[config.mk]
export PLATFORM = asap7
export DESIGN_NAME = task_sequencer
export DESIGN_NICKNAME = d
export VERILOG_FILES = /design/src/rtl/seq_pkg.sv /design/src/rtl/seq_watchdog.sv /design/src/rtl/task_sequencer.sv
export SDC_FILE = /design/constraint.sdc
export NUM_CORES = 1
export LEC_CHECK = 0
export ABC_AREA = 1
export BUFFER_PORTS_ARGS = -buffer_cell BUFx3_ASAP7_75t_R
export CAP_MARGIN = 20
export CORE_MARGIN = 1.2
export CORE_UTILIZATION = 49
export CORNER = WC
export DETAILED_ROUTE_END_ITERATION = 6
export PLACE_DENSITY = 0.76
export SYNTH_ARGS = -nofsm -noshare
export SYNTH_HDL_FRONTEND = slang
export SYNTH_SLANG_ARGS = --single-unit
[constraint.sdc]
# times in ps, capacitances in fF
create_clock -name clock -period 320 [get_ports clock]
set_clock_uncertainty 5 [all_clocks]
set_input_delay 16 -clock clock [delete_from_list [all_inputs] [get_ports clock]]
set_output_delay 16 -clock clock [all_outputs]
set_load 0.5 [all_outputs]
[src/rtl/seq_pkg.sv]
// Shared types and helpers for the task sequencer: state encoding and index-width sizing.
package seq_pkg;

   typedef enum logic [2:0] {
      IDLE  = 3'd0,
      RUN   = 3'd1,
      GAP   = 3'd2,
      DONE  = 3'd3,
      FAULT = 3'd4
   } seq_state_t;

   // Width of a task index; a single task still needs a one-bit index port.
   function automatic int idx_width(input int n);
      return (n <= 1) ? 1 : $clog2(n);
   endfunction

endpackage

[src/rtl/seq_watchdog.sv]
// Per-task watchdog: counts enabled cycles and flags the last allowed cycle of a task.
module seq_watchdog #(
   parameter int TIMEOUT_CYCLES = 0,
   parameter int WIDTH          = 1
) (
   input  logic clock,
   input  logic reset,
   input  logic clear,
   input  logic enable,
   output logic expired
);

   localparam logic [WIDTH-1:0] LIMIT = (TIMEOUT_CYCLES > 0) ? WIDTH'(TIMEOUT_CYCLES - 1) : '0;

   logic [WIDTH-1:0] timer;

   // The counter parks at LIMIT so a task that overstays can never wrap back to a safe count.
   always_ff @(posedge clock) begin
      if (reset || clear) begin
         timer <= '0;
      end else if (enable && (timer != LIMIT)) begin
         timer <= timer + 1'b1;
      end
   end

   assign expired = (TIMEOUT_CYCLES > 0) && (timer == LIMIT);

endmodule

[src/rtl/task_sequencer.sv]
// Runs NUM_TASKS sub-FSMs in order with a level start / pulse stop handshake,
// with go/abort control, optional auto-start and looping, and a per-task watchdog.
module task_sequencer
   import seq_pkg::*;
#(
   parameter int NUM_TASKS      = 3,
   parameter int TIMEOUT_CYCLES = 0,
   parameter int AUTO_START     = 1,
   parameter int LOOP           = 0
) (
   input  logic                                clock,
   input  logic                                reset,
   input  logic                                go,
   input  logic                                abort,
   input  logic [NUM_TASKS-1:0]                stop_task,
   output logic [NUM_TASKS-1:0]                start_task,
   output logic [idx_width(NUM_TASKS)-1:0]     cur_task,
   output logic                                busy,
   output logic                                all_done,
   output logic                                fault,
   output logic [idx_width(NUM_TASKS)-1:0]     fault_task
);

   localparam int                   IDX_W    = idx_width(NUM_TASKS);
   localparam logic [IDX_W-1:0]     LAST_IDX = IDX_W'(NUM_TASKS - 1);
   localparam int                   WDT_W    = (TIMEOUT_CYCLES > 1) ? $clog2(TIMEOUT_CYCLES) : 1;
   localparam logic [NUM_TASKS-1:0] ONE_HOT0 = NUM_TASKS'(1);

   seq_state_t       state;
   seq_state_t       next_state;
   logic [IDX_W-1:0] idx;
   logic [IDX_W-1:0] next_idx;
   logic [IDX_W-1:0] next_fault_task;
   logic             auto_pending;
   logic             next_auto;
   logic             expired;

   // The timer is held clear outside RUN, so every task starts its budget from zero.
   seq_watchdog #(
      .TIMEOUT_CYCLES(TIMEOUT_CYCLES),
      .WIDTH         (WDT_W)
   ) u_watchdog (
      .clock  (clock),
      .reset  (reset),
      .clear  (state != RUN),
      .enable (state == RUN),
      .expired(expired)
   );

   always_comb begin
      next_state      = state;
      next_idx        = idx;
      next_auto       = auto_pending;
      next_fault_task = '0;
      if (abort) begin
         next_state = IDLE;
         next_idx   = '0;
         next_auto  = 1'b0;
      end else begin
         case (state)
            IDLE: begin
               if (go || auto_pending) begin
                  next_state = RUN;
                  next_idx   = '0;
                  next_auto  = 1'b0;
               end
            end
            // A stop on the expiry cycle takes precedence over the watchdog.
            RUN: begin
               if (stop_task[idx]) begin
                  if (idx == LAST_IDX) begin
                     next_state = DONE;
                  end else begin
                     next_state = GAP;
                     next_idx   = idx + 1'b1;
                  end
               end else if (expired) begin
                  next_state      = FAULT;
                  next_fault_task = idx;
               end
            end
            GAP: begin
               next_state = RUN;
            end
            DONE: begin
               if ((LOOP != 0) || go) begin
                  next_state = GAP;
                  next_idx   = '0;
               end
            end
            FAULT: begin
               next_fault_task = fault_task;
            end
            default: begin
               next_state = IDLE;
               next_idx   = '0;
            end
         endcase
      end
   end

   // Outputs are decoded from the next state so they line up with the state they describe.
   always_ff @(posedge clock) begin
      if (reset) begin
         state        <= IDLE;
         idx          <= '0;
         auto_pending <= (AUTO_START != 0);
         start_task   <= '0;
         cur_task     <= '0;
         busy         <= 1'b0;
         all_done     <= 1'b0;
         fault        <= 1'b0;
         fault_task   <= '0;
      end else begin
         state        <= next_state;
         idx          <= next_idx;
         auto_pending <= next_auto;
         start_task   <= (next_state == RUN) ? (ONE_HOT0 << next_idx) : '0;
         cur_task     <= next_idx;
         busy         <= (next_state == RUN) || (next_state == GAP);
         all_done     <= (next_state == DONE);
         fault        <= (next_state == FAULT);
         fault_task   <= next_fault_task;
      end
   end

endmodule

==> metrics, run 1 <==
failing checks setup timing; Worst Path Required between 300 and 400 ps; Sink Count 11; CP Class flip-flop to flip-flop; first-pass GRT wire length between 300 and 400 µm; detailed router's first-iteration violation count 7; filler-free cell count of the finished design between 150 and 200; final worst-path setup slack -7.84 ps; Mapped Cells 97; Core Rows 17; Static Leak 198 nW; htree depth 1; area of the core approximately 22 µm²; drt pass-1 iters 2; final setup fails 6; GR Util All Layers under 10%; fillcell total between 100 and 150; Area Growth Syn to Fin 24.9%; CTS Buf Count 3; unrepaired setup endpoints after global routing yes; Final min period between 300 and 400 ps; worst hold margin 7.81 ps; GRT overflow 0; final core utilization between 60% and 70%; Ant. Diodes 0; clock-pin slew on the worst setup and hold paths approximately 32 ps; post-synth cell types 23; height of the die 7.29 µm; GP Congestion 0.464; final hold vios 0; worst skew pair latency between 50 and 60 ps; Hold/Removal Path Class input pin to flip-flop; Final Power around 70 µW; Slew @ Worst Pin between 80 and 90 ps; CTS tree built; Post-Syn Area ~12 µm²; crit path DAT around 360 ps; crit share post-route 102%; Inst Count DP 147; Avg Cell Area, Syn 0.121 µm²; Nets between 100 and 150; share of post-route cells with drive strength above 1 between 40% and 50%; vias per inst around 4.9; # port buffers 14; pin count of the biggest net entering global routing 8; CP max FO 5; DRT antenna net count 0; DIE WIDTH between 7 and 8 µm; vias post-DR 776; I/O Pins 17; M4 wire length approximately 21 µm; DRT Wirelength 192 µm; Clock Tree Root BUFx2; Initial Utilization 53.0%; Max stage delay on crit path approximately 110 ps; Worst IR Drop VDD 2200 µV; die area 53.1 µm²; worst path cell trace AND2x2 > OAI21x1 > NAND2x1 > NAND2x1 > AOI21x1 > AND2x2; #FFs+latches synth 11; Fmax between 3 and 4 GHz; Avg WL per Cell 1.22 µm; relative slew slack approximately 75%; max-slew violation count 0; slowest cell on the critical path DFFHQNx1; Crit. End Element flip-flop; status finished with violations; DRC viols 0; PD cells roughly 4800 nW/µm²; clock tree buffer depth 2; HPWL Detailed between 150 and 200 µm; M3 WL between 90 and 100 µm; synth warn 1; sequential share of the synthesized area around 27%; M2 wire length between 70 and 80 µm; vias in the first global route approximately 750; max_cap viols 0; CP Launch Type flip-flop
==> cell usage in the layout (no fill, tap or decap) <==
cell type / n
BUFx3: 17
NAND2x2: 7
NOR3x1: 3
INVx1: 15
AND3x1: 3
OA21x2: 2
BUFx2: 11
NAND3x2: 1
INVx2: 5
DFFHQNx1: 11
NOR2x2: 3
AND2x2: 4
OAI21x1: 7
INVx6: 1
NAND2x1: 7
AOI21x1: 8
AO21x1: 1
BUFx6f: 2
INVx4: 1
TIELOx1: 2
NOR2x1: 9
NAND3x1: 1
INVx3: 2
==> per-stage QoR <==
stage / setup slack [ps] / setup TNS [ps] / area (µm²)
after floorplan: 0.993 / 0 / 11.7
after global placement: -10.6 / -34.0 / 13.8
after detailed placement: -15.6 / -76.3 / 13.8
after CTS: -16.3 / -90.4 / 14.3
after global routing: -21.2 / -126 / 14.6
final: -7.84 / -28.3 / 14.6
==> state kept, by name, indices dropped and copies added, names as in the netlist <==
signal	count
all_done	1
state	2
idx	2
busy	1
start_task	3
auto_pending	1
fault	1
==> layer usage <==
layer	track usage, %	share of wire, %	vias up
M6	0	0	0
M1	-	-	335
M7	0	0	-
M3	9.89	47	38
M5	2.00	3.6	0
M2	9.55	38	393
M4	2.60	11	10
==> logic make-up after synthesis <==
logic type	after synthesis	synth area share [%]
compound gates	18	17.5
flops	11	27.4
buf+inv	29	17.6
simple gates	38	37.2
other cells	1	0.374
==> path summary, 6_finish.rpt <==
kind         slack [ps]           end  depth (start not counted)          from
max                  -8      all_done                          6        idx[0]
min                   8  auto_pending                          3         reset
max reg2reg          -8      all_done                          6        idx[0]
min reg2reg         105  auto_pending                          2  auto_pending
==> final cells by class <==
class	count	area, µm²	area share (%)
multi-input cells	56	6.44	44.1
tie cells	2	0.0875	0.599
inverters	24	1.30	8.88
flip-flops and latches	11	3.21	22.0
well taps	34	0.991	6.79
repair buffers	26	2.29	15.7
clock buffers	4	0.292	2.00
==> critical path: cells and delay by family, from the launching register on <==
| family | cells | cell delay (ps) |
|---|---|---|
| and+or+nand+nor | 4 | 143 |
| DFF | 1 | 106 |
| AOI/OAI and AO/OA | 2 | 55 |
==> cell usage after synthesis <==
cell type  count  area share (%)
BUFx3          1            0.75
INVx2          5             2.5
AOI21x1        8             8.0
BUFx2          2             1.2
AND2x2         4             3.0
DFFHQNx1      11              27
BUFx12f        2             4.5
TIELOx1        1            0.37
AND3x1         3             2.2
NAND2x1        7             5.2
AO21x1         1            0.75
NAND3x1        1             1.4
NOR2x2         2             2.5
NOR3x1         3             4.1
INVx1         15             5.6
NAND3x2        1             2.5
OAI21x1        7             7.0
INVx3          2             1.2
INVx4          1            0.75
NOR2x1        10             7.5
NAND2x2        7             8.7
INVx6          1             1.0
OA21x2         2             1.7
==> report_power, final <==
group / internal, mW / total [mW] / switching (mW)
combinational: 0.00698 / 0.0162 / 0.00907
sequential: 0.0330 / 0.0336 / 0.000537
clock: 0.00984 / 0.0204 / 0.0106
==> what timing repair did <==
item	in CTS	in global routing
setup buffers	0	3
gates resized for setup	0	2
hold buffers	3	0
endpoints found under the setup margin	9	9
hold endpoints to repair	5	0
pin swaps	3	10
Note: power is estimated with default switching activity, not from simulation.
==> run 2: changes to the inputs <==
Settings changed: CORE_MARGIN 1.2 to not set, SETUP_SLACK_MARGIN set to 10.0.
==> run 2 against run 1 <==
Non-clock buffer count grew 1. The flow still finishes with violations (setup timing). Flip-flop and latch count stayed put. Hold slack lost 2.1 ps. Clock power is essentially flat.
==> metrics, run 2 (synthesized netlist as in run 1, its figures left out) <==
clock tree buffer depth 2 (unchanged); failing checks setup timing; area of the core 22.1 µm² (unchanged); CP Launch Type flip-flop; vias post-DR 765 (-1.4%); detailed router's first-iteration violation count 1 (-6); Initial Utilization 53.0% (unchanged); DIE WIDTH 6.89 µm (-5.5%); PD cells 4780 nW/µm² (-0.55%); Placed Instance Area 13.9 µm² (+0.64%); Nets 132 (+0.76%); vias per inst 4.84 (-2.0%); unrepaired setup endpoints after global routing yes; final hold vios 0 (unchanged); GR Util All Layers 5.14% (+0.23 points); Hold/Removal Path Class input pin to flip-flop; max_cap viols 0 (unchanged); Final min period 321 ps (-6.61 ps); max reg flops 3 (unchanged); Fmax 3.11 GHz (+2.1%); CP max FO 3 (-2); most frequent cells in the layout BUFx3 (17), INVx1 (15), BUFx2 (12); Ant. Diodes 0 (unchanged); worst skew pair latency 59 ps (about the same); Worst Path Required 366 ps (+10 ps); final core utilization 66.6% (+0.33 points); most flop-heavy register start_task; Crit. End Element flip-flop; Area Growth Syn to Fin 25.6%; Sink Count 11 (unchanged); DRT antenna net count 0 (unchanged); GRT overflow 0 (unchanged); Core Rows 17 (unchanged); DRT Wirelength 180 µm (-6.3%); Worst IR Drop VDD 1980 µV (-9.8%); die area 47.4 µm² (-11%); vias in the first global route 783 (+4.1%); Final Instance Area 14.7 µm² (+0.50%); CTS tree built; height of the die 6.89 µm (-5.5%); Avg WL per Cell 1.14 µm (-6.8%); clock-pin slew on the worst setup and hold paths 33 ps (about the same); relative slew slack 74.1% (-0.65 points); CP Class flip-flop to flip-flop; drt pass-1 iters 3 (+1); CTS Buf Count 3 (unchanged); GP Congestion 0.480 (+3.5%); htree depth 1 (unchanged); max-slew violation count 0 (unchanged); Clock Tree Root BUFx2; Final Power 70.2 µW (about the same); Fin Setup TNS -1.23 ps (+27.1 ps); status finished with violations; share of post-route cells with drive strength above 1 46.0% (+0.44 points); final setup fails 1 (-5); largest registers start_task: 3 flops, idx: 2 flops, state: 2 flops; HPWL Detailed 158 µm (-5.1%); crit path DAT 368 ps (+4 ps); final worst-path setup slack -1.23 ps (+6.61 ps); Static Leak 198 nW (+0.14%); first-pass GRT wire length 319 µm (+0.95%); # port buffers 14 (unchanged); DRC viols 0 (unchanged); pin count of the biggest net entering global routing 8 (unchanged); Slew @ Worst Pin 83.0 ps (+2.09 ps); I/O Pins 17 (unchanged); crit share post-route 100% (-2.1 points); commonest non-fill, non-tap cell in the layout BUFx3
==> run 2: cell types whose count changed in the layout (fill, tap and decap cells not counted) <==
| cell | delta |
|---|---|
| BUFx2 | +1 |
==> run 2: final timing paths <==
| check | to | cells after the start | start | slack [ps] |
|---|---|---|---|---|
| worst max register to register | start_task[2] | 9 | state[0] | -1 |
| worst max-delay path | start_task[2] | 9 | state[0] | -1 |
| worst min register to register | auto_pending | 2 | auto_pending | 104 |
| worst min-delay path | auto_pending | 3 | reset | 6 |
==> run 2: area by class of cell <==
| type | instances | area, µm² |
|---|---|---|
| fillers | 127 | 7.38 |
| multi-input cells | 56 | 6.44 |
| flip-flops and latches | 11 | 3.21 |
| repair buffers | 27 | 2.36 |
| inverters | 24 | 1.30 |
| well taps | 34 | 0.991 |
| clock buffers | 4 | 0.292 |
| tie cells | 2 | 0.0875 |
==> run 2: metal layers <==
| metal | GRT usage [%] | wire length, µm | vias to the layer above |
|---|---|---|---|
| M3 | 10.3 | 84 | 32 |
| M4 | 1.63 | 12 | 8 |
| M6 | 0 | 0 | 0 |
| M5 | 1.93 | 5 | 0 |
| M1 | - | - | 337 |
| M7 | 0 | 0 | - |
| M2 | 11.1 | 78 | 388 |
==> run 2: metrics by stage <==
step / worst slack (ps) / hold slack, ps / instances
2_1_floorplan: 1.96 / 3.76 / 98
3_3_place_gp: -8.94 / 35.3 / 148
3_5_place_dp: -12.7 / 36.3 / 148
4_1_cts: 1.74 / 5.91 / 158
5_1_grt: -12.5 / 3.24 / 158
6_report: -1.23 / 5.71 / 158
==> run 2: timing repair <==
action	4_1_cts	5_1_grt
gates resized for setup	1	0
setup endpoints to repair	9	9
pin swaps	7	1
setup buffers	3	0
hold endpoints to repair	3	0
hold buffers	3	0
==> run 2: worst max-delay path, cell delays in order, from the launching register on <==
cell      delay (ps)
DFFHQNx1          87
BUFx3             43
NAND2x2           26
INVx4             18
NAND2x2           23
NAND2x2           21
NOR2x2            21
INVx2             12
OAI21x1           27
NOR3x1            29
==> run 2: power breakdown <==
group	leakage (nW)	internal (mW)	total, mW	switching (mW)
sequential	29.1	0.0330	0.0335	0.000421
clock	3.77	0.00984	0.0202	0.0104
combinational	165	0.00711	0.0165	0.00921
total	198	0.0500	0.0702	0.0200
==> run 3: changes to the inputs <==
--- a/config.mk
+++ b/config.mk
@@ -13,3 +13,3 @@
 export DETAILED_ROUTE_END_ITERATION = 6
-export PLACE_DENSITY = 0.76
+export PLACE_DENSITY = 0.75
 export SETUP_SLACK_MARGIN = 10.0
==> constraint.sdc (replaced) <==
# times in ps, capacitances in fF
create_clock -name clock -period 320 [get_ports clock]
set_clock_uncertainty 5 [all_clocks]
set_input_delay 96 -clock clock [delete_from_list [all_inputs] [get_ports clock]]
set_output_delay 96 -clock clock [all_outputs]
set_load 0.5 [all_outputs]
==> run 3 against run 2 <==
The flow still finishes with violations (setup timing). Final cell count up 3.8%. Sequential share of layout area fell by 1.0 points. Wire length unchanged. Non-clock buffer count up 6. Global-route usage up 0.22 points. Critical path depth decreased by 6. Hold slack improved by 41 ps. Register-to-register slack hardly changed. Power shrank 0.27%. Flip-flop and latch count unchanged. Maximum frequency decreased by 0.11%. Highest routed layer unchanged.
==> metrics, run 3 (synthesized netlist as in run 1, its figures left out) <==
crit path DAT 221 ps (-147 ps); largest registers start_task: 3 flops, idx: 2 flops, state: 2 flops; CP max FO 5 (+2); worst reg2reg setup slack -1 ps (about the same); failing checks setup timing; Hold/Removal Path Class input pin to flip-flop; Crit. End Element output pin; Most common cell on crit path BUFx6f; fillcell total 141 (+11%); I/O Pins 17 (unchanged); Ant. Diodes 0 (unchanged); max_cap viols 0 (unchanged); GRT overflow 0 (unchanged); filler-free cell count of the finished design 164 (+3.8%); status finished with violations; Max stage delay on crit path 84 ps (-3 ps); clock-pin slew on the worst setup and hold paths 30 ps (-3 ps); pin count of the biggest net entering global routing 7 (-1); Internal Dissipation 50.3 µW (+0.55%); GP Congestion 0.483 (+0.56%); Critical Path Start fault; cts-stage hold buffer count 0 (-3); worst path cell trace BUFx6f > INVx6 > BUFx6f; commonest non-fill, non-tap cell in the layout BUFx3; height of the die 6.89 µm (unchanged); final setup fails 3 (+2); Final min period 322 ps (+0.347 ps); Core Rows 17 (unchanged); Fmax 3.11 GHz (-0.11%); Area Growth Syn to Fin 31.7%; worst skew pair latency 58 ps (about the same); Switch Pwr 19.5 µW (-2.4%); register share of total power 47.9% (+0.2 points); DRT Wirelength 180 µm (unchanged); Sink Count 11 (unchanged); Worst Path Required 219 ps (-147 ps); first-pass GRT wire length 337 µm (+5.6%); Sw Ratio 27.9% (-0.62 points); Initial Utilization 53.0% (unchanged); vias in the first global route 806 (+2.9%); unrepaired setup endpoints after global routing yes; CP Class flip-flop to output pin; delay-heaviest family, CP flip-flops; # port buffers 14 (unchanged); clock tree buffer depth 2 (unchanged); CTS Buf Count 3 (unchanged); relative slew slack 75.9% (+1.8 points); max-slew violation count 0 (unchanged); CTS tree built; most flop-heavy register start_task; Clock Tree Root BUFx2; slowest cell on the critical path DFFHQNx1; Nets 138 (+4.5%); final worst-path setup slack -1.57 ps (-0.347 ps); CP Launch Type flip-flop; GR Util All Layers 5.36% (+0.22 points); R2R Path End busy; most frequent cells in the layout BUFx3 (17), BUFx2 (15), INVx1 (14); RR Startpoint idx[0]; HPWL Detailed 156 µm (-1.3%); vias post-DR 823 (+7.6%); Worst IR Drop VDD 2830 µV (+42%); drt pass-1 iters 1 (-2); DRC viols 0 (unchanged); share of post-route cells with drive strength above 1 50.0% (+4.0 points); Comb pwr share 24.0% (+0.5 points); detailed router's first-iteration violation count 0 (-1); Slew @ Worst Pin 77.2 ps (-5.77 ps); die area 47.4 µm² (unchanged); htree depth 1 (unchanged); final hold vios 0 (unchanged); PD cells 4550 nW/µm² (-4.9%); DRT antenna net count 0 (unchanged); part of the power in the clock network 28.2% (-0.6 points); Static Leak 223 nW (+13%); Inst Count DP 151 (+2.0%); Worst Setup EP fault; max reg flops 3 (unchanged); r2r worst-path depth 7 (-2); vias per inst 5.02 (+3.6%); area of the core 22.1 µm² (unchanged); critical path depth in cells 3 (-6); crit share post-route 100% (+0.11 points); worst path bufs/invs 3 (unchanged); DIE WIDTH 6.89 µm (unchanged); final core utilization 69.8% (+3.2 points); Avg WL per Cell 1.10 µm (-3.7%)
run 3: cell count changes in the layout (fill, tap and decap cells not counted), sizes merged:
cell / delta
BUF: +6
run 3: metrics by stage:
stage | TNS (ps) | setup WS [ps] | power (mW) | instance area (µm²) | hold WS [ps]
floorplan | 0 | 1.96 | 0.0465 | 11.8 | 83.8
global placement | -102 | -15.4 | 0.0502 | 14.1 | 104
detailed placement | -141 | -21.9 | 0.0503 | 14.1 | 109
CTS | -3.55 | -3.04 | 0.0705 | 15.0 | 46.2
global route | -75.7 | -13.0 | 0.0724 | 15.4 | 43.8
finish | -3.11 | -1.57 | 0.0700 | 15.4 | 46.8
run 3: layout make-up:
class | count | area, µm² | area share (%)
timing repair buffer | 33 | 3.02 | 19.6
tap | 34 | 0.991 | 6.44
tie | 2 | 0.0875 | 0.568
inverter | 24 | 1.34 | 8.71
multi-input combinational | 56 | 6.46 | 42.0
sequential | 11 | 3.21 | 20.8
clock buffer | 4 | 0.292 | 1.89
run 3: repair_timing:
action / in CTS / in global routing
pin swaps: 5 / 9
setup buffers: 6 / 3
endpoints found under the setup margin: 12 / 12
gates resized for setup: 4 / 6
run 3: power by group through the flow:
stage	clock, mW	combinational, mW	sequential, mW
after detailed placement	0	0.0153	0.0350
after global routing	0.0212	0.0177	0.0335
after global placement	0	0.0152	0.0350
after CTS	0.0204	0.0165	0.0335
final	0.0197	0.0168	0.0335
after floorplan	0	0.0116	0.0350
run 3: routing by layer:
metal | wire length (µm) | GRT usage, % | part of all wire, %
M3 | 95 | 11.4 | 53
M5 | 6 | 1.31 | 3.3
M4 | 9 | 2.32 | 5.0
M7 | 0 | 0 | 0
M6 | 0 | 0 | 0
M2 | 69 | 10.9 | 38
run 3: worst min-delay path by stage:
stage                  from           end  slack (ps)  cells after the start
5_1_grt               reset        idx[0]          44                      2
3_5_place_dp   auto_pending  auto_pending         109                      2
4_1_cts               reset        idx[1]          46                      2
3_3_place_gp   auto_pending  auto_pending         104                      2
2_1_floorplan         reset        idx[1]          84                      1
6_report              reset        idx[0]          47                      2
